This run uses the ASAP7 PDK with modified .lib files. The gates' delay, capacitance and power values were changed, so the results differ from those of the original ASAP7. The other PDK files (.lef, .gds, wire RC) are unchanged.

**src/rtl/ycr_dst_idle_gen.sv**
```systemverilog
// ycr_dst_idle_gen: destination-domain idle generator.
// Counts outstanding request/response transactions, watches local busy and
// the synchronised source wake request, and raises a registered dst_idle
// level only after a programmable quiet window. Any activity drops it on the
// next edge. dst_idle comes straight from a flop so the source-side
// synchroniser never sees a combinational glitch.
module ycr_dst_idle_gen #(
  parameter int OCNT_W = 4
) (
  input  logic              clk_in,
  input  logic              reset_n,
  input  logic              cfg_enb,
  input  logic [3:0]        cfg_idle_cnt,
  input  logic              src_req,
  input  logic              busy_in,
  input  logic              req_valid,
  input  logic              req_ready,
  input  logic              resp_valid,
  input  logic              resp_ready,
  output logic              dst_idle,
  output logic [OCNT_W-1:0] ocnt,
  output logic              ocnt_full,
  output logic              err_ovf,
  output logic              err_unf
);

  localparam logic [OCNT_W-1:0] OCNT_MAX = '1;
  localparam logic [OCNT_W-1:0] OCNT_ONE = OCNT_W'(1);
  localparam logic [3:0]        HCNT_ONE = 4'd1;

  typedef enum logic [1:0] {
    ST_ACTIVE = 2'd0,
    ST_DRAIN  = 2'd1,
    ST_IDLE   = 2'd2
  } state_t;

  state_t     state_q, state_d;
  logic [3:0] hcnt_q, hcnt_d;
  logic       idle_d;
  logic [1:0] src_req_sync;
  logic       src_req_ss;
  logic       req_fire, resp_fire;
  logic       ocnt_zero;
  logic       activity, quiet;

  assign req_fire   = req_valid & req_ready;
  assign resp_fire  = resp_valid & resp_ready;
  assign ocnt_zero  = (ocnt == '0);
  assign ocnt_full  = (ocnt == OCNT_MAX);
  assign src_req_ss = src_req_sync[1];

  // Activity uses the count before this edge's update, so the last response
  // cycle itself still counts as busy.
  assign activity = req_valid | resp_valid | busy_in | src_req_ss | ~ocnt_zero;
  assign quiet    = ~activity;

  // Two-flop synchroniser for the asynchronous wake request.
  always_ff @(posedge clk_in or negedge reset_n) begin
    if (!reset_n) src_req_sync <= 2'b00;
    else          src_req_sync <= {src_req_sync[0], src_req};
  end

  // Outstanding counter; saturates at both ends and latches sticky errors.
  always_ff @(posedge clk_in or negedge reset_n) begin
    if (!reset_n) begin
      ocnt    <= '0;
      err_ovf <= 1'b0;
      err_unf <= 1'b0;
    end else if (req_fire && !resp_fire) begin
      if (ocnt_full) err_ovf <= 1'b1;
      else           ocnt    <= ocnt + OCNT_ONE;
    end else if (resp_fire && !req_fire) begin
      if (ocnt_zero) err_unf <= 1'b1;
      else           ocnt    <= ocnt - OCNT_ONE;
    end
  end

  // State, hold-off counter and the idle flop.
  always_ff @(posedge clk_in or negedge reset_n) begin
    if (!reset_n) begin
      state_q  <= ST_ACTIVE;
      hcnt_q   <= 4'd0;
      dst_idle <= 1'b0;
    end else begin
      state_q  <= state_d;
      hcnt_q   <= hcnt_d;
      dst_idle <= idle_d;
    end
  end

  // Next-state: quiet window loaded on DRAIN entry, activity always wins.
  always_comb begin
    state_d = state_q;
    hcnt_d  = hcnt_q;
    idle_d  = dst_idle;
    if (!cfg_enb) begin
      state_d = ST_ACTIVE;
      idle_d  = 1'b0;
    end else begin
      case (state_q)
        ST_ACTIVE: begin
          idle_d = 1'b0;
          if (quiet) begin
            state_d = ST_DRAIN;
            hcnt_d  = cfg_idle_cnt;
          end
        end
        ST_DRAIN: begin
          idle_d = 1'b0;
          if (activity) begin
            state_d = ST_ACTIVE;
          end else if (hcnt_q == 4'd0) begin
            state_d = ST_IDLE;
            idle_d  = 1'b1;
          end else begin
            hcnt_d = hcnt_q - HCNT_ONE;
          end
        end
        ST_IDLE: begin
          if (activity) begin
            state_d = ST_ACTIVE;
            idle_d  = 1'b0;
          end else begin
            idle_d = 1'b1;
          end
        end
        default: begin
          state_d = ST_ACTIVE;
          idle_d  = 1'b0;
        end
      endcase
    end
  end

endmodule

```
**config.mk**
```make
export PLATFORM = asap7
export DESIGN_NAME = ycr_dst_idle_gen
export DESIGN_NICKNAME = d
export VERILOG_FILES = /design/src/rtl/ycr_dst_idle_gen.sv
export SDC_FILE = /design/constraint.sdc
export NUM_CORES = 1
export LEC_CHECK = 0
export BUFFER_PORTS_ARGS = -buffer_cell BUFx2_ASAP7_75t_R
export CAP_MARGIN = 20
export CORE_MARGIN = 1
export CORE_UTILIZATION = 25
export CORNER = TC
export DETAILED_ROUTE_END_ITERATION = 7
export GPL_TIMING_DRIVEN = 0
export PLACE_DENSITY_LB_ADDON = 0.3
export SLEW_MARGIN = 15
export SYNTH_ARGS = -nofsm -noshare
export SYNTH_HDL_FRONTEND = slang
export SYNTH_SLANG_ARGS = --single-unit
export TC_NLDM_LIB_FILES = /design/modified/asap7sc7p5t_AO_RVT_TT_nldm_211120.lib /design/modified/asap7sc7p5t_INVBUF_RVT_TT_nldm_220122.lib /design/modified/asap7sc7p5t_OA_RVT_TT_nldm_211120.lib /design/modified/asap7sc7p5t_SIMPLE_RVT_TT_nldm_211120.lib /design/modified/asap7sc7p5t_SEQ_RVT_TT_nldm_220123.lib
```
**constraint.sdc**
```tcl
# times in ps, capacitances in fF
create_clock -name clk_in -period 430 [get_ports clk_in]
set_clock_uncertainty 5 [all_clocks]
set_input_delay 21.5 -clock clk_in [delete_from_list [all_inputs] [get_ports clk_in]]
set_output_delay 21.5 -clock clk_in [all_outputs]
set_load 5 [all_outputs]
```
**asap7_excerpts/config.mk**
```make
# Excerpt of asap7/config.mk
# A value set with ?= is a default, which the design's own settings replace.
export DONT_USE_CELLS          = *x1p*_ASAP7* *xp*_ASAP7*
export DONT_USE_CELLS          += SDF* ICG*
export IO_PLACER_H             ?= M4
export IO_PLACER_V             ?= M5
export MIN_ROUTING_LAYER       ?= M2
export MIN_CLK_ROUTING_LAYER   ?= M4
export MAX_ROUTING_LAYER       ?= M7
```
**asap7_excerpts/tech.lef**
```lef
# Excerpt of asap7/lef/asap7_tech_1x_201209.lef
LAYER M1
  TYPE ROUTING ;
  DIRECTION VERTICAL ;
  PITCH 0.036 ;
  WIDTH 0.018 ;
END M1
LAYER M2
  TYPE ROUTING ;
  DIRECTION HORIZONTAL ;
  WIDTH 0.018 ;
  PITCH 0.045 0.036 ;
END M2
LAYER M3
  TYPE ROUTING ;
  DIRECTION VERTICAL ;
  PITCH 0.036 ;
  WIDTH 0.018 ;
END M3
LAYER M4
  TYPE ROUTING ;
  DIRECTION HORIZONTAL ;
  PITCH 0.048 ;
  WIDTH 0.024 ;
END M4
LAYER M5
  TYPE ROUTING ;
  DIRECTION VERTICAL ;
  PITCH 0.048 ;
  WIDTH 0.024 ;
END M5
LAYER M6
  TYPE ROUTING ;
  DIRECTION HORIZONTAL ;
  PITCH 0.064 ;
  WIDTH 0.032 ;
END M6
LAYER M7
  TYPE ROUTING ;
  DIRECTION VERTICAL ;
  PITCH 0.064 ;
  WIDTH 0.032 ;
  TYPE ROUTING ;
  DIRECTION VERTICAL ;
END M7
# Excerpt of asap7/lef/asap7sc7p5t_28_R_1x_220121a.lef
SITE asap7sc7p5t
  CLASS CORE ;
  SIZE 0.054 BY 0.270 ;
END asap7sc7p5t
```
**asap7_excerpts/setRC.tcl**
```tcl
# Excerpt of asap7/setRC.tcl
# kohm/um and fF/um, for estimates until the routed wires are extracted.
set_layer_rc -layer M2 -resistance 4.62311E-02 -capacitance 1.84542E-01
set_layer_rc -layer M3 -resistance 3.63251E-02 -capacitance 1.53955E-01
set_layer_rc -layer M4 -resistance 2.03083E-02 -capacitance 1.89434E-01
set_layer_rc -layer M5 -resistance 1.93005E-02 -capacitance 1.71593E-01
set_layer_rc -layer M6 -resistance 1.18619E-02 -capacitance 1.76146E-01
set_layer_rc -layer M7 -resistance 1.25311E-02 -capacitance 1.47030E-01
set_wire_rc -signal -resistance 3.23151E-02 -capacitance 1.73323E-01
set_wire_rc -clock -resistance 5.13971E-02 -capacitance 1.44549E-01
```
**asap7_excerpts/modified/cells.lib**
```liberty
/* modified .lib (not the original values) */
/* An excerpt, not the whole library; the values are the modified ones that the flow read. Cells:
   for some kinds of gate, the type with the most total area after synthesis (run 1). Some cells of
   the worst setup path after layout (run 1) are included. Delay tables are given for some arcs of
   that path, cut to the rows and columns near its slews and loads. Where several tables fit an
   arc's edges, the slowest sets its delay; tables that set no delay on this path are left out.
   Further tables are examples, with their first few index points only. Units and nominal
   conditions, the same in each file, are given once. Everything else is left out. */
/* /design/modified/asap7sc7p5t_AO_RVT_TT_nldm_211120.lib (modified) */
library (asap7sc7p5t_AO_RVT_TT_nldm_211120) {
  delay_model : table_lookup;
  capacitive_load_unit (1,ff);
  leakage_power_unit : "1pW";
  time_unit : "1ps";
  voltage_unit : "1V";
  input_threshold_pct_fall : 50;
  input_threshold_pct_rise : 50;
  nom_voltage : 0.7;
  output_threshold_pct_fall : 50;
  output_threshold_pct_rise : 50;
  slew_lower_threshold_pct_fall : 10;
  slew_lower_threshold_pct_rise : 10;
  slew_upper_threshold_pct_fall : 90;
  slew_upper_threshold_pct_rise : 90;
  lu_table_template (delay_template_7x7_x1) {
    variable_1 : input_net_transition;
    variable_2 : total_output_net_capacitance;
  }
  cell (AO21x1_ASAP7_75t_R) {
    area : 0.08748;
    leakage_power () {
      value : 98.2797;
    }
    pin (Y) {
      direction : output;
      function : "(A1 * A2) + (B)";
    }
    pin (A1) {
      direction : input;
      capacitance : 0.483742;
      rise_capacitance : 0.483742;
      fall_capacitance : 0.476307;
    }
    pin (A2) {
      direction : input;
      capacitance : 0.495917;
      rise_capacitance : 0.495917;
      fall_capacitance : 0.495561;
    }
    pin (B) {
      direction : input;
      capacitance : 0.496541;
      rise_capacitance : 0.491124;
      fall_capacitance : 0.496541;
    }
  }
  cell (AO22x2_ASAP7_75t_R) {
    area : 0.1458;
    pin (Y) {
      direction : output;
      function : "(A1 * A2) + (B1 * B2)";
      timing () {
        related_pin : "A1";
        timing_sense : positive_unate;
        timing_type : combinational;
        when : "(A2 * !B1 * B2)";
        cell_rise (delay_template_7x7_x1) {
          index_1 ("20, 40");
          index_2 ("1.44, 2.88");
          values ( \
            "20.0948, 23.0698", \
            "23.3794, 26.3926" \
          );
        }
      }
    }
    pin (A1) {
      direction : input;
      capacitance : 0.443869;
      rise_capacitance : 0.443869;
      fall_capacitance : 0.442959;
    }
    pin (A2) {
      direction : input;
      capacitance : 0.48605;
      rise_capacitance : 0.480341;
      fall_capacitance : 0.48605;
    }
    pin (B1) {
      direction : input;
      capacitance : 0.475115;
      rise_capacitance : 0.475115;
      fall_capacitance : 0.467837;
    }
    pin (B2) {
      direction : input;
      capacitance : 0.508855;
      rise_capacitance : 0.508829;
      fall_capacitance : 0.508855;
    }
  }
}
/* /design/modified/asap7sc7p5t_INVBUF_RVT_TT_nldm_220122.lib (modified) */
library (asap7sc7p5t_INVBUF_RVT_TT_nldm_211120) {
  lu_table_template (delay_template_7x7_x1) {
    variable_1 : input_net_transition;
    variable_2 : total_output_net_capacitance;
  }
  power_lut_template (power_template_7x7_x1) {
    variable_1 : input_transition_time;
    variable_2 : total_output_net_capacitance;
  }
  cell (BUFx2_ASAP7_75t_R) {
    area : 0.0729;
    leakage_power () {
      value : 128.24;
    }
    pin (Y) {
      direction : output;
      function : "A";
      timing () {
        related_pin : "A";
        timing_sense : positive_unate;
        timing_type : combinational;
        cell_rise (delay_template_7x7_x1) {
          index_1 ("5, 10, 20");
          index_2 ("1.44, 2.88, 5.76");
          values ( \
            "11.3118, 13.5265, 17.5174", \
            "12.4992, 14.6674, 18.7314", \
            "14.6571, 16.8399, 20.8132" \
          );
        }
      }
    }
    pin (A) {
      direction : input;
      capacitance : 0.454137;
      rise_capacitance : 0.454137;
      fall_capacitance : 0.454095;
    }
  }
  cell (INVx1_ASAP7_75t_R) {
    area : 0.04374;
    leakage_power () {
      value : 54.2283;
    }
    pin (Y) {
      direction : output;
      function : "!A";
      timing () {
        related_pin : "A";
        timing_sense : negative_unate;
        timing_type : combinational;
        cell_rise (delay_template_7x7_x1) {
          index_1 ("5, 10");
          index_2 ("0.72, 1.44, 2.88");
          values ( \
            "6.07829, 8.6603, 13.7064", \
            "7.65544, 10.222, 15.2354" \
          );
        }
      }
      internal_power () {
        related_pin : "A";
        rise_power (power_template_7x7_x1) {
          index_1 ("5, 10, 20");
          index_2 ("0.72, 1.44, 2.88");
          values ( \
            "0.0778086, 0.0798445, 0.0812198", \
            "0.0743917, 0.0763123, 0.0769005", \
            "0.0731936, 0.0744077, 0.0768211" \
          );
        }
      }
    }
    pin (A) {
      direction : input;
      capacitance : 0.588932;
      rise_capacitance : 0.588932;
      fall_capacitance : 0.588665;
    }
  }
}
/* /design/modified/asap7sc7p5t_OA_RVT_TT_nldm_211120.lib (modified) */
library (asap7sc7p5t_OA_RVT_TT_nldm_211120) {
  lu_table_template (delay_template_7x7_x1) {
    variable_1 : input_net_transition;
    variable_2 : total_output_net_capacitance;
  }
  cell (OAI21x1_ASAP7_75t_R) {
    area : 0.11664;
    leakage_power () {
      value : 177.908;
    }
    pin (Y) {
      direction : output;
      function : "(!A1 * !A2) + (!B)";
      timing () {
        related_pin : "A1";
        timing_sense : negative_unate;
        timing_type : combinational;
        cell_rise (delay_template_7x7_x1) {
          index_1 ("5, 10");
          index_2 ("0.72, 1.44");
          values ( \
            "6.30228, 8.04065", \
            "7.22765, 8.98347" \
          );
        }
      }
    }
    pin (A1) {
      direction : input;
      capacitance : 1.07903;
      rise_capacitance : 1.07903;
      fall_capacitance : 1.06414;
    }
    pin (A2) {
      direction : input;
      capacitance : 0.923922;
      rise_capacitance : 0.923922;
      fall_capacitance : 0.923849;
    }
    pin (B) {
      direction : input;
      capacitance : 1.21317;
      rise_capacitance : 1.21109;
      fall_capacitance : 1.21317;
    }
  }
}
/* /design/modified/asap7sc7p5t_SIMPLE_RVT_TT_nldm_211120.lib (modified) */
library (asap7sc7p5t_SIMPLE_RVT_TT_nldm_211120) {
  lu_table_template (delay_template_7x7_x1) {
    variable_1 : input_net_transition;
    variable_2 : total_output_net_capacitance;
  }
  power_lut_template (power_template_7x7_x1) {
    variable_1 : input_transition_time;
    variable_2 : total_output_net_capacitance;
  }
  cell (AND3x1_ASAP7_75t_R) {
    area : 0.08748;
    leakage_power () {
      value : 105.798;
    }
    pin (Y) {
      direction : output;
      function : "(A * B * C)";
      timing () {
        related_pin : "A";
        timing_sense : positive_unate;
        timing_type : combinational;
        cell_rise (delay_template_7x7_x1) {
          index_1 ("5, 10, 20");
          index_2 ("0.72, 1.44");
          values ( \
            "16.4274, 19.2642", \
            "17.3993, 20.2715", \
            "19.5488, 22.3385" \
          );
        }
      }
      internal_power () {
        related_pin : "C";
        rise_power (power_template_7x7_x1) {
          index_1 ("5, 10, 20");
          index_2 ("0.72, 1.44, 2.88");
          values ( \
            "0.0903808, 0.0943234, 0.0985609", \
            "0.0874087, 0.0911706, 0.0954335", \
            "0.0830271, 0.0864402, 0.0885578" \
          );
        }
      }
    }
    pin (A) {
      direction : input;
      capacitance : 0.501292;
      rise_capacitance : 0.500737;
      fall_capacitance : 0.501292;
    }
    pin (B) {
      direction : input;
      capacitance : 0.470063;
      rise_capacitance : 0.470063;
      fall_capacitance : 0.459936;
    }
    pin (C) {
      direction : input;
      capacitance : 0.469446;
      rise_capacitance : 0.469446;
      fall_capacitance : 0.458385;
    }
  }
  cell (FAx1_ASAP7_75t_R) {
    area : 0.20412;
    leakage_power () {
      value : 224.92;
    }
    pin (CON) {
      direction : output;
      function : "(!A * !B) + (!A * !CI) + (!B * !CI)";
      timing () {
        related_pin : "A";
        timing_sense : negative_unate;
        timing_type : combinational;
        cell_rise (delay_template_7x7_x1) {
          index_1 ("5, 10, 20");
          index_2 ("0.72, 1.44");
          values ( \
            "13.4062, 17.3389", \
            "14.5229, 18.4931", \
            "16.5211, 20.4863" \
          );
        }
      }
    }
    pin (SN) {
      direction : output;
      function : "(A * B * !CI) + (A * !B * CI) + (!A * B * CI) + (!A * !B * !CI)";
    }
    pin (A) {
      direction : input;
      capacitance : 2.17408;
      rise_capacitance : 2.16972;
      fall_capacitance : 2.17408;
    }
    pin (B) {
      direction : input;
      capacitance : 2.37608;
      rise_capacitance : 2.37507;
      fall_capacitance : 2.37608;
    }
    pin (CI) {
      direction : input;
      capacitance : 1.77841;
      rise_capacitance : 1.77584;
      fall_capacitance : 1.77841;
    }
  }
  cell (NAND2x1_ASAP7_75t_R) {
    area : 0.08748;
    leakage_power () {
      value : 97.622;
    }
    pin (Y) {
      direction : output;
      function : "(!A) + (!B)";
    }
    pin (A) {
      direction : input;
      capacitance : 1.19812;
      rise_capacitance : 1.19812;
      fall_capacitance : 1.1543;
    }
    pin (B) {
      direction : input;
      capacitance : 1.1983;
      rise_capacitance : 1.1965;
      fall_capacitance : 1.1983;
    }
  }
  cell (NAND3x2_ASAP7_75t_R) {
    area : 0.2916;
    pin (Y) {
      direction : output;
      function : "(!A) + (!B) + (!C)";
      timing () {
        related_pin : "C";
        timing_sense : negative_unate;
        timing_type : combinational;
        cell_rise (delay_template_7x7_x1) {
          index_1 ("20, 40");
          index_2 ("2.88, 5.76, 11.52");
          values ( \
            "25.3932, 32.1503, 45.1754", \
            "33.736, 40.5289, 53.6188" \
          );
        }
      }
    }
    pin (A) {
      direction : input;
      capacitance : 3.19905;
      rise_capacitance : 3.18912;
      fall_capacitance : 3.19905;
    }
    pin (B) {
      direction : input;
      capacitance : 3.12709;
      rise_capacitance : 3.12709;
      fall_capacitance : 3.0039;
    }
    pin (C) {
      direction : input;
      capacitance : 2.88545;
      rise_capacitance : 2.88545;
      fall_capacitance : 2.74394;
    }
  }
  cell (NOR2x1_ASAP7_75t_R) {
    area : 0.08748;
    leakage_power () {
      value : 77.9597;
    }
    pin (Y) {
      direction : output;
      function : "(!A * !B)";
      timing () {
        related_pin : "A";
        timing_sense : negative_unate;
        timing_type : combinational;
        cell_rise (delay_template_7x7_x1) {
          index_1 ("5, 10, 20");
          index_2 ("0.72, 1.44");
          values ( \
            "8.45149, 11.0064", \
            "9.82071, 12.3957", \
            "11.9946, 14.86" \
          );
        }
      }
    }
    pin (A) {
      direction : input;
      capacitance : 1.22166;
      rise_capacitance : 1.17577;
      fall_capacitance : 1.22166;
    }
    pin (B) {
      direction : input;
      capacitance : 1.24096;
      rise_capacitance : 1.24096;
      fall_capacitance : 1.23795;
    }
  }
  cell (OR3x1_ASAP7_75t_R) {
    area : 0.08748;
    leakage_power () {
      value : 85.9443;
    }
    pin (Y) {
      direction : output;
      function : "(A) + (B) + (C)";
    }
    pin (A) {
      direction : input;
      capacitance : 0.532358;
      rise_capacitance : 0.532358;
      fall_capacitance : 0.530471;
    }
    pin (B) {
      direction : input;
      capacitance : 0.497756;
      rise_capacitance : 0.487569;
      fall_capacitance : 0.497756;
    }
    pin (C) {
      direction : input;
      capacitance : 0.498013;
      rise_capacitance : 0.486876;
      fall_capacitance : 0.498013;
    }
  }
  cell (OR4x2_ASAP7_75t_R) {
    area : 0.11664;
    pin (Y) {
      direction : output;
      function : "(A) + (B) + (C) + (D)";
      timing () {
        related_pin : "C";
        timing_sense : positive_unate;
        timing_type : combinational;
        cell_fall (delay_template_7x7_x1) {
          index_1 ("20, 40, 80, 160");
          index_2 ("1.44, 2.88, 5.76");
          values ( \
            "50.2392, 55.1751, 62.9673", \
            "54.2785, 59.219, 66.9926", \
            "61.5675, 66.6734, 74.6126", \
            "72.5911, 77.8541, 86.0919" \
          );
        }
      }
    }
    pin (A) {
      direction : input;
      capacitance : 0.534827;
      rise_capacitance : 0.534827;
      fall_capacitance : 0.533913;
    }
    pin (B) {
      direction : input;
      capacitance : 0.496419;
      rise_capacitance : 0.485872;
      fall_capacitance : 0.496419;
    }
    pin (C) {
      direction : input;
      capacitance : 0.493492;
      rise_capacitance : 0.483251;
      fall_capacitance : 0.493492;
    }
    pin (D) {
      direction : input;
      capacitance : 0.509164;
      rise_capacitance : 0.498092;
      fall_capacitance : 0.509164;
    }
  }
  cell (TIEHIx1_ASAP7_75t_R) {
    area : 0.04374;
    leakage_power () {
      value : 0.850528;
    }
    pin (H) {
      direction : output;
      function : "1";
    }
  }
  cell (XNOR2x1_ASAP7_75t_R) {
    area : 0.17496;
    leakage_power () {
      value : 295.082;
    }
    pin (Y) {
      direction : output;
      function : "(A * B) + (!A * !B)";
      timing () {
        related_pin : "B";
        timing_sense : positive_unate;
        timing_type : combinational;
        when : "A";
        cell_rise (delay_template_7x7_x1) {
          index_1 ("10, 20");
          index_2 ("0.72, 1.44");
          values ( \
            "13.7424, 15.1346", \
            "15.2953, 16.6545" \
          );
        }
      }
    }
    pin (A) {
      direction : input;
      capacitance : 1.398;
      rise_capacitance : 1.36745;
      fall_capacitance : 1.398;
    }
    pin (B) {
      direction : input;
      capacitance : 1.39504;
      rise_capacitance : 1.385;
      fall_capacitance : 1.39504;
    }
  }
}
/* /design/modified/asap7sc7p5t_SEQ_RVT_TT_nldm_220123.lib (modified) */
library (asap7sc7p5t_SEQ_RVT_TT_nldm_220123) {
  lu_table_template (delay_template_7x7) {
    variable_1 : input_net_transition;
    variable_2 : total_output_net_capacitance;
  }
  power_lut_template (passive_power_template_7x1) {
    variable_1 : input_transition_time;
  }
  cell (DFFASRHQNx1_ASAP7_75t_R) {
    area : 0.37908;
    leakage_power () {
      value : 311.639;
    }
    pin (QN) {
      direction : output;
      function : "IQN";
      timing () {
        related_pin : "CLK";
        timing_sense : non_unate;
        timing_type : rising_edge;
        cell_fall (delay_template_7x7) {
          index_1 ("5, 10, 20");
          index_2 ("2.88, 5.76");
          values ( \
            "63.1831, 75.8066", \
            "64.8087, 77.432", \
            "67.9678, 80.5934" \
          );
        }
      }
    }
    pin (CLK) {
      direction : input;
      capacitance : 0.490673;
      rise_capacitance : 0.490673;
      fall_capacitance : 0.488762;
      internal_power () {
        when : "(!D * !RESETN * !SETN * !QN)";
        rise_power (passive_power_template_7x1) {
          index_1 ("5, 10, 20");
          values ( \
            "0.240313, 0.237697, 0.233305" \
          );
        }
      }
    }
    pin (D) {
      direction : input;
      capacitance : 0.59538;
      rise_capacitance : 0.59538;
      fall_capacitance : 0.59228;
    }
    pin (RESETN) {
      direction : input;
      capacitance : 0.784177;
      rise_capacitance : 0.784177;
      fall_capacitance : 0.781563;
    }
    pin (SETN) {
      direction : input;
      capacitance : 1.14422;
      rise_capacitance : 1.14187;
      fall_capacitance : 1.14422;
    }
    ff (IQN,IQNN) {
      clear : "!SETN";
      clocked_on : "CLK";
      next_state : "!D";
      preset : "!RESETN";
    }
  }
}
```
The following results are with the modified .lib, not the original.
## Word-level counts from Yosys, hierarchy flattened

Index checks and enable logic that the tools add are counted.

- Register bits: 15
- Bits of input ports: 13
- Logic and storage cells: 62

- Add/sub/neg operators: 3
- Eq/ne operators: 11
- Mux-type cells: 19
- Bitwise operators: 8
- Reduce and logical (&&, ||, !) cells: 14

Operator list:

| kind | number |
|---|---|
| $mux 4 | 7 |
| $mux 2 | 5 |
| $reduce_and 3->1 | 3 |
| $logic_not 4->1 | 2 |
| $ne 2x2->1 const B | 4 |
| $pmux 4 s2 | 1 |
| $sub 4x1->4 const B | 2 |
| $ne 3x3->1 const B | 2 |
| $pmux 2 s3 | 1 |
| $reduce_and 5->1 | 1 |
| $add 4x1->4 const B | 1 |
| $eq 4x4->1 const B | 1 |
| $mux 1 | 4 |
| $ne 4x4->1 const B | 1 |
| $or 1x1->1 | 4 |
| $reduce_bool 2->1 | 2 |
| $and 1x1->1 | 2 |
| $eq 2x1->1 const B | 1 |
| $eq 2x2->1 const B | 1 |
| $logic_and 1x1->1 | 2 |
| $logic_not 1->1 | 2 |
| $logic_not 2->1 | 1 |
| $ne 2x1->1 const B | 1 |
| $not 1->1 | 2 |
| other kinds (2) | 2 |

## Logic depth before layout (Yosys ltp)

Gate-level depths: netlist (run 1).

- Depth in word-level cells: 7
- Gate-level depth with buffers: 6
- Depth with buffers taken out: 6

## Worst setup path after synthesis (run 1)

OpenSTA, ideal clock, no wires.

- Path kind: reg-to-reg
- Start: reg ocnt[0]
- End: reg ocnt[2]
- Arrival: 194.5 ps
- Slack: 208.6 ps
- Stages on the path, launching flop included: 5
- Buffers on the path: 0
- Path through: DFFASRHQNx1 > OR4x2 > NAND3x2 > AO22x2 > XNOR2x1

- Word-level cells in the longest chain between the ends: 4

Ends and longest elaborated chain:

| item | line | source |
|---|---|---|
| from (decl) | 21 | `output logic [OCNT_W-1:0] ocnt,` |
| from (signal assigned) | 71 | `else ocnt <= ocnt + OCNT_ONE;` |
| from (signal assigned) | 74 | `else ocnt <= ocnt - OCNT_ONE;` |
| $sub 4x1->4 | 74 |  |
| $mux 4 | 73 | `if (ocnt_zero) err_unf <= 1'b1;` |
| $mux 4 | 72 | `end else if (resp_fire && !req_fire) begin` |
| $mux 4 | 69 | `end else if (req_fire && !resp_fire) begin` |

Several ways; a longest one is shown, not always the timed one. The select of a mux whose other input is x is not followed.
A chain may end at the register's enable or synchronous reset.

## Final worst setup path (run 1)

Ends and elaborated chain as after synthesis.

## The excerpt's cells in the synthesized netlist (run 1)

Instances and area:

| cell | number | area of all instances (um^2) |
|---|---|---|
| DFFASRHQNx1 | 15 | 5.686 |
| INVx1 | 15 | 0.656 |
| AND3x1 | 7 | 0.612 |
| NAND2x1 | 6 | 0.525 |
| XNOR2x1 | 3 | 0.525 |
| OAI21x1 | 4 | 0.467 |
| AO21x1 | 4 | 0.350 |
| OR3x1 | 4 | 0.350 |
| AO22x2 | 2 | 0.292 |
| NAND3x2 | 1 | 0.292 |
| FAx1 | 1 | 0.204 |
| OR4x2 | 1 | 0.117 |
| NOR2x1 | 1 | 0.087 |
| BUFx2 | 1 | 0.073 |
| TIEHIx1 | 1 | 0.044 |
| other types (10) | 23 | 2.639 |
| all cells | 89 | 12.918 |

## Slew, load and delay along the final worst setup path (run 1)

Loads are pin plus wire capacitance. Wire resistance can move a delay away from a plain table lookup.

- Path kind: reg-to-reg
- Launch clock arrival: 27.4 ps

Arc by arc:

| cell | pins | edges | input wire delay (ps) | input slew (ps) | load capacitance (fF) | arc delay (ps) | arrival at the output (ps) |
|---|---|---|---|---|---|---|---|
| DFFASRHQNx1 | CLK -> QN | rise -> fall | 0.0 | 18.1 | 5.31 | 77.6 | 104.9 |
| OR4x2 | C -> Y | fall -> fall | 0.8 | 52.9 | 4.76 | 66.4 | 172.1 |
| NAND3x2 | C -> Y | fall -> rise | 0.7 | 32.8 | 2.92 | 30.8 | 203.6 |
| AO22x2 | A1 -> Y | rise -> rise | 0.1 | 32.5 | 1.53 | 22.3 | 226.1 |
| XNOR2x1 | B -> Y | rise -> rise | 0.1 | 10.4 | 0.64 | 13.6 | 239.8 |

- Arrival: 239.9 ps
- Required time: 438.0 ps
- Slack: 198.2 ps

The following results are with the modified .lib, not the original.
==> qor.csv, run 1 <==
metric,value,unit
outcome,"complete, no violations",
relSlewSlack,80.99,%
worst_slew_pin_slew,60.84,ps
cts_root_buf,BUFx2,
p_leak,11.62,nW
critical-path-max-stage-delay,78,ps
chipHeight,9.188,um
synth_seq_cells,15,
die-area,84.42,um^2
fillers,254,
grt_max_degree,16,
fin_util,34.50,%
ioPinCount,21,
final_nets,148,
drive_gt1_share,33.08,%
first_pass_iters,2,
gp_congestion,0.5114,
max_freq,4313,MHz
worst_ep_required_time,438,ps
pre_cts_ws,199.0,ps
ant_nets,0,
via_per_inst,5.124,
worstSetupPathType,register to register,
tns,0,ps
slew_violations,0,
cts_resized,0,
cts_hold_buf,6,
wl_per_cell,1.254,um
detailed_place_hpwl,182.8,um
gr-total-overflow,0,
drc,0,
ys.flop_type,DFFASRHQNx1,
fin_ws,198.2,ps
yosysUniqueCellTypes,25,
post-cts-setup-buffers,0,
initial_utilization,25.82,%
area_growth_syn_to_layout,33.63,%
fin_crit,231.8,ps
crit_family,simple AND/OR/NAND/NOR gates,
cap_violations,0,
cts_buffers,3,
synthesis.instances,89,
power_density,7866,nW/um^2
cp-end-kind,register,
slowest_stage,DFFASRHQNx1,
cp_data_arrival_time,240,ps
setup_viol,0,
path_buf_inv,0,
cts_tree,done,
rsz0062_at_grt,false,
worst_hold_path_type,input port to asynchronous set/reset pin,
async_flop_share,100.0,%
vias,948,
htreeDepth,1,
grt_pass1_wl,409,um
gr-usage-all-layers,3.714,%
clkTransAtPathRegs,18,ps
period_share,53.91,%
synth_area,12.92,um^2
hold_viol_final,0,
postSynthAreaPerCell,0.1451,um^2
cts_num_sinks,15,
path_cells,"OR4x2, NAND3x2, AO22x2, XNOR2x1",
grt_pass1_vias,934,
rows,26,
diodes,0,
drt-initial-drc-count,43,
worstSetupStartpointType,register,
coreArea,50.04,um^2
die_w,9.188,um
clockBufferDepth,2,
power,135.8,uW
vdd_drop_max,1.231,mV
synth_warnings,1,
port_buffers,20,
cp_max_fo,7,
totalWireLength,232,um
clkLatencyLatePin,27,ps
synth_sequential_area_ratio,44.02,%
-- worst paths after layout --
kind	start	endpoint	depth (start not counted)	slack [ps]
min in group clk_in	src_req	src_req_sync[0]	3	5
worst min-delay path	reset_n	hcnt_q[3]	3	3
worst max register to register	ocnt[0]	ocnt[2]	4	198
worst max-delay path	ocnt[0]	ocnt[2]	4	198
worst min register to register	src_req_sync[0]	src_req_sync[1]	1	37
max in group asynchronous	reset_n	src_req_sync[0]	3	402
-- state kept, by name, summed over array words and instances, names as in the netlist --
signal	count
err_ovf	1
dst_idle	1
err_unf	1
ocnt	4
src_req_sync	2
state_q	2
hcnt_q	4
-- kinds of logic after synthesis --
| family | synth area share, % |
|---|---|
| AOI/OAI and AO/OA | 14.67 |
| other | 0.3386 |
| and+or+nand+nor | 29.68 |
| buffers and inverters | 5.643 |
| adders and majority gates | 1.580 |
| DFF | 44.02 |
| xor gates and xnor gates | 4.063 |
-- layout by cell type, fill, tap and decap left out --
master	count
BUFx4	1
OR4x2	1
XNOR2x1	3
OR2x2	1
OR5x2	1
NAND2x1	6
AOI21x1	3
FAx1	1
NAND3x1	2
TIEHIx1	15
AND3x1	7
NAND3x2	1
AO22x2	2
AND5x1	3
OAI21x1	4
OR3x1	4
OA22x2	1
BUFx2	30
OAI22x1	2
AO21x1	4
DFFASRHQNx1	15
AND4x2	1
INVx1	15
AND4x1	4
NOR2x1	1
AND2x2	5
-- per-layer routing --
metal  routed length [um]  up-vias  track usage, %
M1                      -      374               -
M2                     97      518           8.247
M3                    104       46           6.806
M4                     22       10           2.107
M5                      7        0           1.051
M6                      0        0               0
M7                      0        -               0
-- final cells by class --
| cell class | count | area [um^2] | share of cell area, % |
|---|---|---|---|
| plain buffers | 1 | 0.07290 | 0.4223 |
| clock buffers | 4 | 0.3208 | 1.858 |
| inverters | 15 | 0.6561 | 3.801 |
| multi-input cells | 57 | 6.459 | 37.42 |
| flip-flops and latches | 15 | 5.686 | 32.94 |
| well taps | 52 | 1.516 | 8.784 |
| tie cells | 15 | 0.6561 | 3.801 |
| repair buffers | 26 | 1.895 | 10.98 |
-- synth_stat cells (2+ instances only) --
master / instances / area (um^2)
AND3x1: 7 / 0.6124
AND4x1: 4 / 0.4082
AND2x2: 5 / 0.4374
AO22x2: 2 / 0.2916
AOI21x1: 3 / 0.3499
NAND3x1: 2 / 0.3208
OAI21x1: 4 / 0.4666
XNOR2x1: 3 / 0.5249
AO21x1: 4 / 0.3499
OAI22x1: 2 / 0.2916
AND5x1: 3 / 0.3499
NAND2x1: 6 / 0.5249
DFFASRHQNx1: 15 / 5.686
INVx1: 15 / 0.6561
OR3x1: 4 / 0.3499
-- where the power goes --
group	switching, mW	total [mW]	internal, mW
Clock	0.0130	0.0199	0.00693
Sequential	0.0126	0.0579	0.0453
Combinational	0.0387	0.0580	0.0193
-- tightest hold or removal path: stages --
cell   delay, ps
BUFx2          9
BUFx2         10
BUFx2         26
-- stage by stage --
| step | instance area [um^2] | std cells | hold slack, ps |
|---|---|---|---|
| after global placement | 16.50 | 175 | 17.17 |
| after detailed placement | 16.50 | 175 | 17.25 |
| after CTS | 17.26 | 185 | 2.176 |
| after global routing | 17.26 | 185 | 2.829 |
| after floorplan | 13.53 | 103 | -3.393 |
| final | 17.26 | 185 | 3.173 |
(Power assumes the default switching activity.)
==> run 2, diff against run 1 <==
==> constraint.sdc (replaced) <==
# times in ps, capacitances in fF
create_clock -name clk_in -period 225 [get_ports clk_in]
set_clock_uncertainty 5 [all_clocks]
set_input_delay 11.25 -clock clk_in [delete_from_list [all_inputs] [get_ports clk_in]]
set_output_delay 11.25 -clock clk_in [all_outputs]
set_load 5 [all_outputs]
The following results are with the modified .lib, not the original.
==> run 2 against run 1 <==
Net effect:
- critical path depth up 1
- first-iteration DRC count decreased by 30%
- final area rose by 3.6%
- non-clock buffer count grew 8
- critical path type unchanged
- critical endpoint is now ocnt[3]
==> qor.csv, run 2 (same netlist as run 1, synthesis figures left out) <==
metric,value,unit,change
outcome,"complete, no violations",,
seqPwrFrac,37.1,%,-5.5 points
clkTransAtPathRegs,18,ps,about the same
worstSetupPathType,register to register,,
vias,985,,+3.9%
cp_data_arrival_time,222,ps,-17 ps
cts_tree,done,,
rows,26,,unchanged
clkLatencyLatePin,27,ps,about the same
diodes,0,,unchanged
final_common_cell,BUFx2,,
die_w,9.188,um,unchanged
clockBufferDepth,2,,unchanged
multiInputGateArea,6.459,um^2,unchanged
hold_viol_final,0,,unchanged
fillers,256,,+0.79%
sw_frac_of_total,46.56,%,-0.76 points
dpl_cell_area,16.50,um^2,unchanged
critical-path-max-stage-delay,59,ps,-19 ps
vdd_drop_max,2.383,mV,+94%
max_freq,4666,MHz,+8.2%
initial_utilization,25.82,%,unchanged
via_per_inst,5.104,,-0.40%
cts_buffers,3,,unchanged
drc,0,,unchanged
die-area,84.42,um^2,unchanged
hold_slack,2.583,ps,-0.5893 ps
cts_root_buf,BUFx2,,
p_sw,125.0,uW,+95%
worstSetupStartpointType,register,,
cts_num_sinks,15,,unchanged
period_share,95.25,%,+41 points
worst_ep_required_time,233,ps,-205 ps
regArea,5.686,um^2,unchanged
relSlewSlack,80.98,%,about the same
setup_viol,0,,unchanged
slowest_stage,OR4x2,,
tns,0,ps,unchanged
grt_pass1_vias,968,,+3.6%
first_pass_iters,2,,unchanged
clockPowerShare,14.2,%,-0.5 points
p_leak,12.23,nW,+5.3%
cp-end-kind,register,,
htreeDepth,1,,unchanged
finalInstanceArea,17.89,um^2,+3.6%
totalWireLength,237,um,+2.2%
path_cells,"BUFx3, OR4x2, NAND3x2, AO22x2, XNOR2x1",,
path_buf_inv,1,,+1
area_growth_syn_to_layout,38.49,%,
power_density,15010,nW/um^2,+91%
post_layout_nonfiller_instances,193,,+4.3%
dp.cells,175,,unchanged
coreArea,50.04,um^2,unchanged
final_cell_mix,"BUFx2, INVx1, DFFASRHQNx1, TIEHIx1, AND3x1",,
slew_violations,0,,unchanged
worst_slew_pin_slew,60.85,ps,+0.008209 ps
internal-power,143.4,uW,+100%
drive_gt1_share,36.88,%,+3.8 points
fin_crit,214.3,ps,-17.51 ps
gr-total-overflow,0,,unchanged
worst_hold_path_type,input port to asynchronous set/reset pin,,
fin_util,35.75,%,+1.3 points
top_regs,"hcnt_q (4), ocnt (4)",,
cp_num_cells,5,,+1
detailed_place_hpwl,182.8,um,unchanged
ant_nets,0,,unchanged
grt_max_degree,16,,unchanged
gr-usage-all-layers,3.790,%,+0.076 points
chipHeight,9.188,um,unchanged
gp_congestion,0.5114,,unchanged
pwr-share-comb,48.7,%,+6.0 points
port_buffers,20,,unchanged
ioPinCount,21,,unchanged
cp_max_fo,6,,-1
rsz0062_at_grt,false,,
drt-initial-drc-count,30,,-30%
cts_resized,0,,unchanged
cap_violations,0,,unchanged
final_nets,156,,+5.4%
rr_worst_depth,5,,+1
grt_pass1_wl,420,um,+2.7%
wl_per_cell,1.228,um,-2.1%
crit_family,simple AND/OR/NAND/NOR gates,,
==> run 2: tightest hold or removal path: cells and delay by family <==
family / cells / cell delay [ps]
buf+inv: 4 / 53
==> run 2: metal layers <==
metal / GRT usage, % / vias up / share of wire, % / routed length [um]
M2: 8.290 / 542 / 42 / 100
M4: 2.107 / 8 / 8.9 / 21
M6: 0 / 0 / 0 / 0
M3: 7.101 / 45 / 46 / 109
M5: 1.051 / 0 / 2.5 / 6
M1: - / 390 / - / -
M7: 0 / - / 0 / 0
==> run 2: layout make-up <==
type | count | area share [%]
buffer | 1 | 0.4075
inverter | 15 | 3.667
tap | 52 | 8.476
sequential | 15 | 31.78
timing repair buffer | 34 | 14.10
multi-input combinational | 57 | 36.10
clock buffer | 4 | 1.793
tie | 15 | 3.667
==> run 2: worst paths after layout <==
check	start	endpoint	slack, ps
worst min register to register	src_req_sync[0]	src_req_sync[1]	37
worst max-delay path	ocnt[2]	ocnt[3]	11
worst min-delay path	reset_n	hcnt_q[3]	3
worst max register to register	ocnt[2]	ocnt[3]	11
max in group asynchronous	reset_n	src_req_sync[0]	197
min in group clk_in	cfg_idle_cnt[0]	hcnt_q[0]	5
==> run 2: what timing repair did <==
item,CTS,global route
hold buffers,11,0
hold endpoints to repair,19,0
endpoints found under the setup margin,4,3
setup buffers,2,1
pin swaps,0,0
==> run 2: power by group through the flow <==
| stage | registers, mW | logic, mW | clock network (mW) |
|---|---|---|---|
| 2_1_floorplan | 0.107 | 0.0890 | 0 |
| 3_3_place_gp | 0.112 | 0.110 | 0 |
| 3_5_place_dp | 0.112 | 0.111 | 0 |
| 4_1_cts | 0.103 | 0.126 | 0.0395 |
| 5_1_grt | 0.101 | 0.139 | 0.0413 |
| 6_report | 0.0996 | 0.131 | 0.0382 |
==> run 2: stage by stage <==
step	setup WS, ps	power, mW
6_report	10.68	0.2684
5_1_grt	5.201	0.2810
4_1_cts	1.838	0.2684
3_5_place_dp	-5.961	0.2226
3_3_place_gp	-5.549	0.2220
2_1_floorplan	3.560	0.1964
==> run 3, diff against run 2 <==
--- a/config.mk
+++ b/config.mk
@@ -13,6 +13,7 @@
 export DETAILED_ROUTE_END_ITERATION = 7
 export GPL_TIMING_DRIVEN = 0
 export PLACE_DENSITY_LB_ADDON = 0.3
+export SETUP_SLACK_MARGIN = 50.0
 export SLEW_MARGIN = 15
 export SYNTH_ARGS = -nofsm -noshare
 export SYNTH_HDL_FRONTEND = slang
The following results are with the modified .lib, not the original.
==> run 3 against run 2 <==
Net effect:
- core utilization is 4.8 points higher
- register-to-register slack better by 12 ps
- worst setup slack better by 12 ps
- critical path depth is 1 lower
- maximum frequency is 5.8% higher
- first-iteration DRC count is 47% lower
- non-clock buffer count is 13 higher
==> qor.csv, run 3 (same netlist as run 1, synthesis figures left out) <==
metric,value,unit,change
gp_congestion,0.5168,,+1.1%
drc,0,,unchanged
vdd_drop_max,2.929,mV,+23%
cp_max_fo,4,,-2
power_density,14680,nW/um^2,-2.2%
top_regs,"hcnt_q (4), ocnt (4)",,
period_share,90.01,%,-5.2 points
grt_pass1_vias,1057,,+9.2%
vias,1030,,+4.6%
totalWireLength,268,um,+13%
initial_utilization,25.82,%,unchanged
reg2reg_from,ocnt[2],,
slew_violations,0,,unchanged
p_leak,15.89,nW,+30%
cap_violations,0,,unchanged
path_cells,"OR4x2, NAND3x2, AO22x2, XNOR2x1",,
clockBufferDepth,2,,unchanged
coreArea,50.04,um^2,unchanged
crit_family,simple AND/OR/NAND/NOR gates,,
top_layer,M5,,
drive_gt1_share,47.40,%,+11 points
slowest_stage,DFFASRHQNx1,,
final_common_cell,BUFx2,,
multiInputGateArea,7.421,um^2,+15%
ant_nets,0,,unchanged
hold_slack,0.3070,ps,-2.276 ps
wl_m2,108,um,+8.0%
worstSetupEndpoint,ocnt[3],,
max_freq,4938,MHz,+5.8%
port_buffers,20,,unchanged
worst_slew_pin_slew,58.51,ps,-2.338 ps
post_layout_nonfiller_instances,206,,+6.7%
cp-end-kind,register,,
rows,26,,unchanged
chipHeight,9.188,um,unchanged
area_growth_syn_to_layout,57.11,%,
ioPinCount,21,,unchanged
final_nets,169,,+8.3%
worst_hold_path_type,input port to asynchronous set/reset pin,,
relSlewSlack,81.71,%,+0.73 points
reg2reg_slack,22,ps,+12 ps
fin_util,40.56,%,+4.8 points
htreeDepth,1,,unchanged
diodes,0,,unchanged
dp.cells,175,,unchanged
detailed_place_hpwl,192.5,um,+5.3%
first_pass_iters,2,,unchanged
reg2reg_to,ocnt[3],,
gr-total-overflow,0,,unchanged
rr_worst_depth,4,,-1
wl_per_cell,1.301,um,+5.9%
wl_m3,130,um,+19%
die-area,84.42,um^2,unchanged
regArea,5.686,um^2,unchanged
die_w,9.188,um,unchanged
hold_viol_final,0,,unchanged
fillers,290,,+13%
setup_viol,0,,unchanged
cts_tree,done,,
cp_data_arrival_time,212,ps,-11 ps
cts_root_buf,BUFx2,,
worst_ep_required_time,234,ps,about the same
cts_num_sinks,15,,unchanged
worstSetupPathType,register to register,,
critPathLaunch,ocnt[2],,
tns,0,ps,unchanged
gr-usage-all-layers,4.286,%,+0.50 points
critical-path-max-stage-delay,59,ps,about the same
clkTransAtPathRegs,20,ps,+2 ps
grt_pass1_wl,477,um,+14%
drt-initial-drc-count,16,,-47%
fin_crit,202.5,ps,-11.81 ps
worstSetupStartpointType,register,,
cts_buffers,3,,unchanged
clkLatencyLatePin,28,ps,about the same
wl_m4,23,um,+9.5%
path_buf_inv,0,,-1
grt_max_degree,16,,unchanged
rsz0062_at_grt,true,,
via_per_inst,5.000,,-2.0%
final_cell_mix,"BUFx2, DFFASRHQNx1, TIEHIx1, INVx1, BUFx3",,
outcome,"complete, no violations",,
cp_num_cells,4,,-1
[run 3: metrics by stage]
step                      setup WS, ps  power (mW)  cell area [um^2]
final                            22.49      0.2980             20.30
after detailed placement        -5.240      0.2237             16.85
after global routing             17.36      0.3110             20.30
after CTS                        19.90      0.2938             20.09
after global placement          -4.238      0.2229             16.85
after floorplan                  5.095      0.1969             13.88
[run 3: tightest hold or removal path: stages]
cell,delay (ps)
BUFx2,8
BUFx2,10
BUFx2,10
BUFx2,25
[run 3: final cells by class]
type / count / area share [%]
inverters: 15 / 3.376
clock buffers: 3 / 1.078
flip-flops and latches: 15 / 28.02
well taps: 52 / 7.471
multi-input cells: 57 / 36.57
tie cells: 15 / 3.233
repair buffers: 47 / 19.54
clock inverters: 1 / 0.3592
plain buffers: 1 / 0.3592
[run 3: worst min path at each step]
stage / from / endpoint / slack [ps]
after CTS: reset_n / hcnt_q[1] / 0.8
after global placement: reset_n / hcnt_q[0] / 7
final: reset_n / hcnt_q[1] / 0.3
after detailed placement: reset_n / hcnt_q[0] / 7
after floorplan: reset_n / dst_idle / -14
after global routing: reset_n / hcnt_q[2] / 2
[run 3: what timing repair did]
action,4_1_cts,5_1_grt
pin swaps,11,5
setup endpoints to repair,12,13
endpoints found under the hold margin,19,0
gates resized for setup,11,2
hold buffers,11,0
setup buffers,15,1
[run 3: where the power goes]
group / internal (mW) / leakage, nW / switching (mW)
registers: 0.0864 / 2.79 / 0.0129
logic: 0.0634 / 12.8 / 0.0990
clock network: 0.00961 / 0.274 / 0.0267
total: 0.159 / 15.9 / 0.139
[run 3: per-layer routing]
metal  GRT usage, %  up-vias
M7                0        -
M6                0        0
M5            1.251        0
M4            1.916        7
M3            8.499       44
M2            9.185      567
M1                -      412
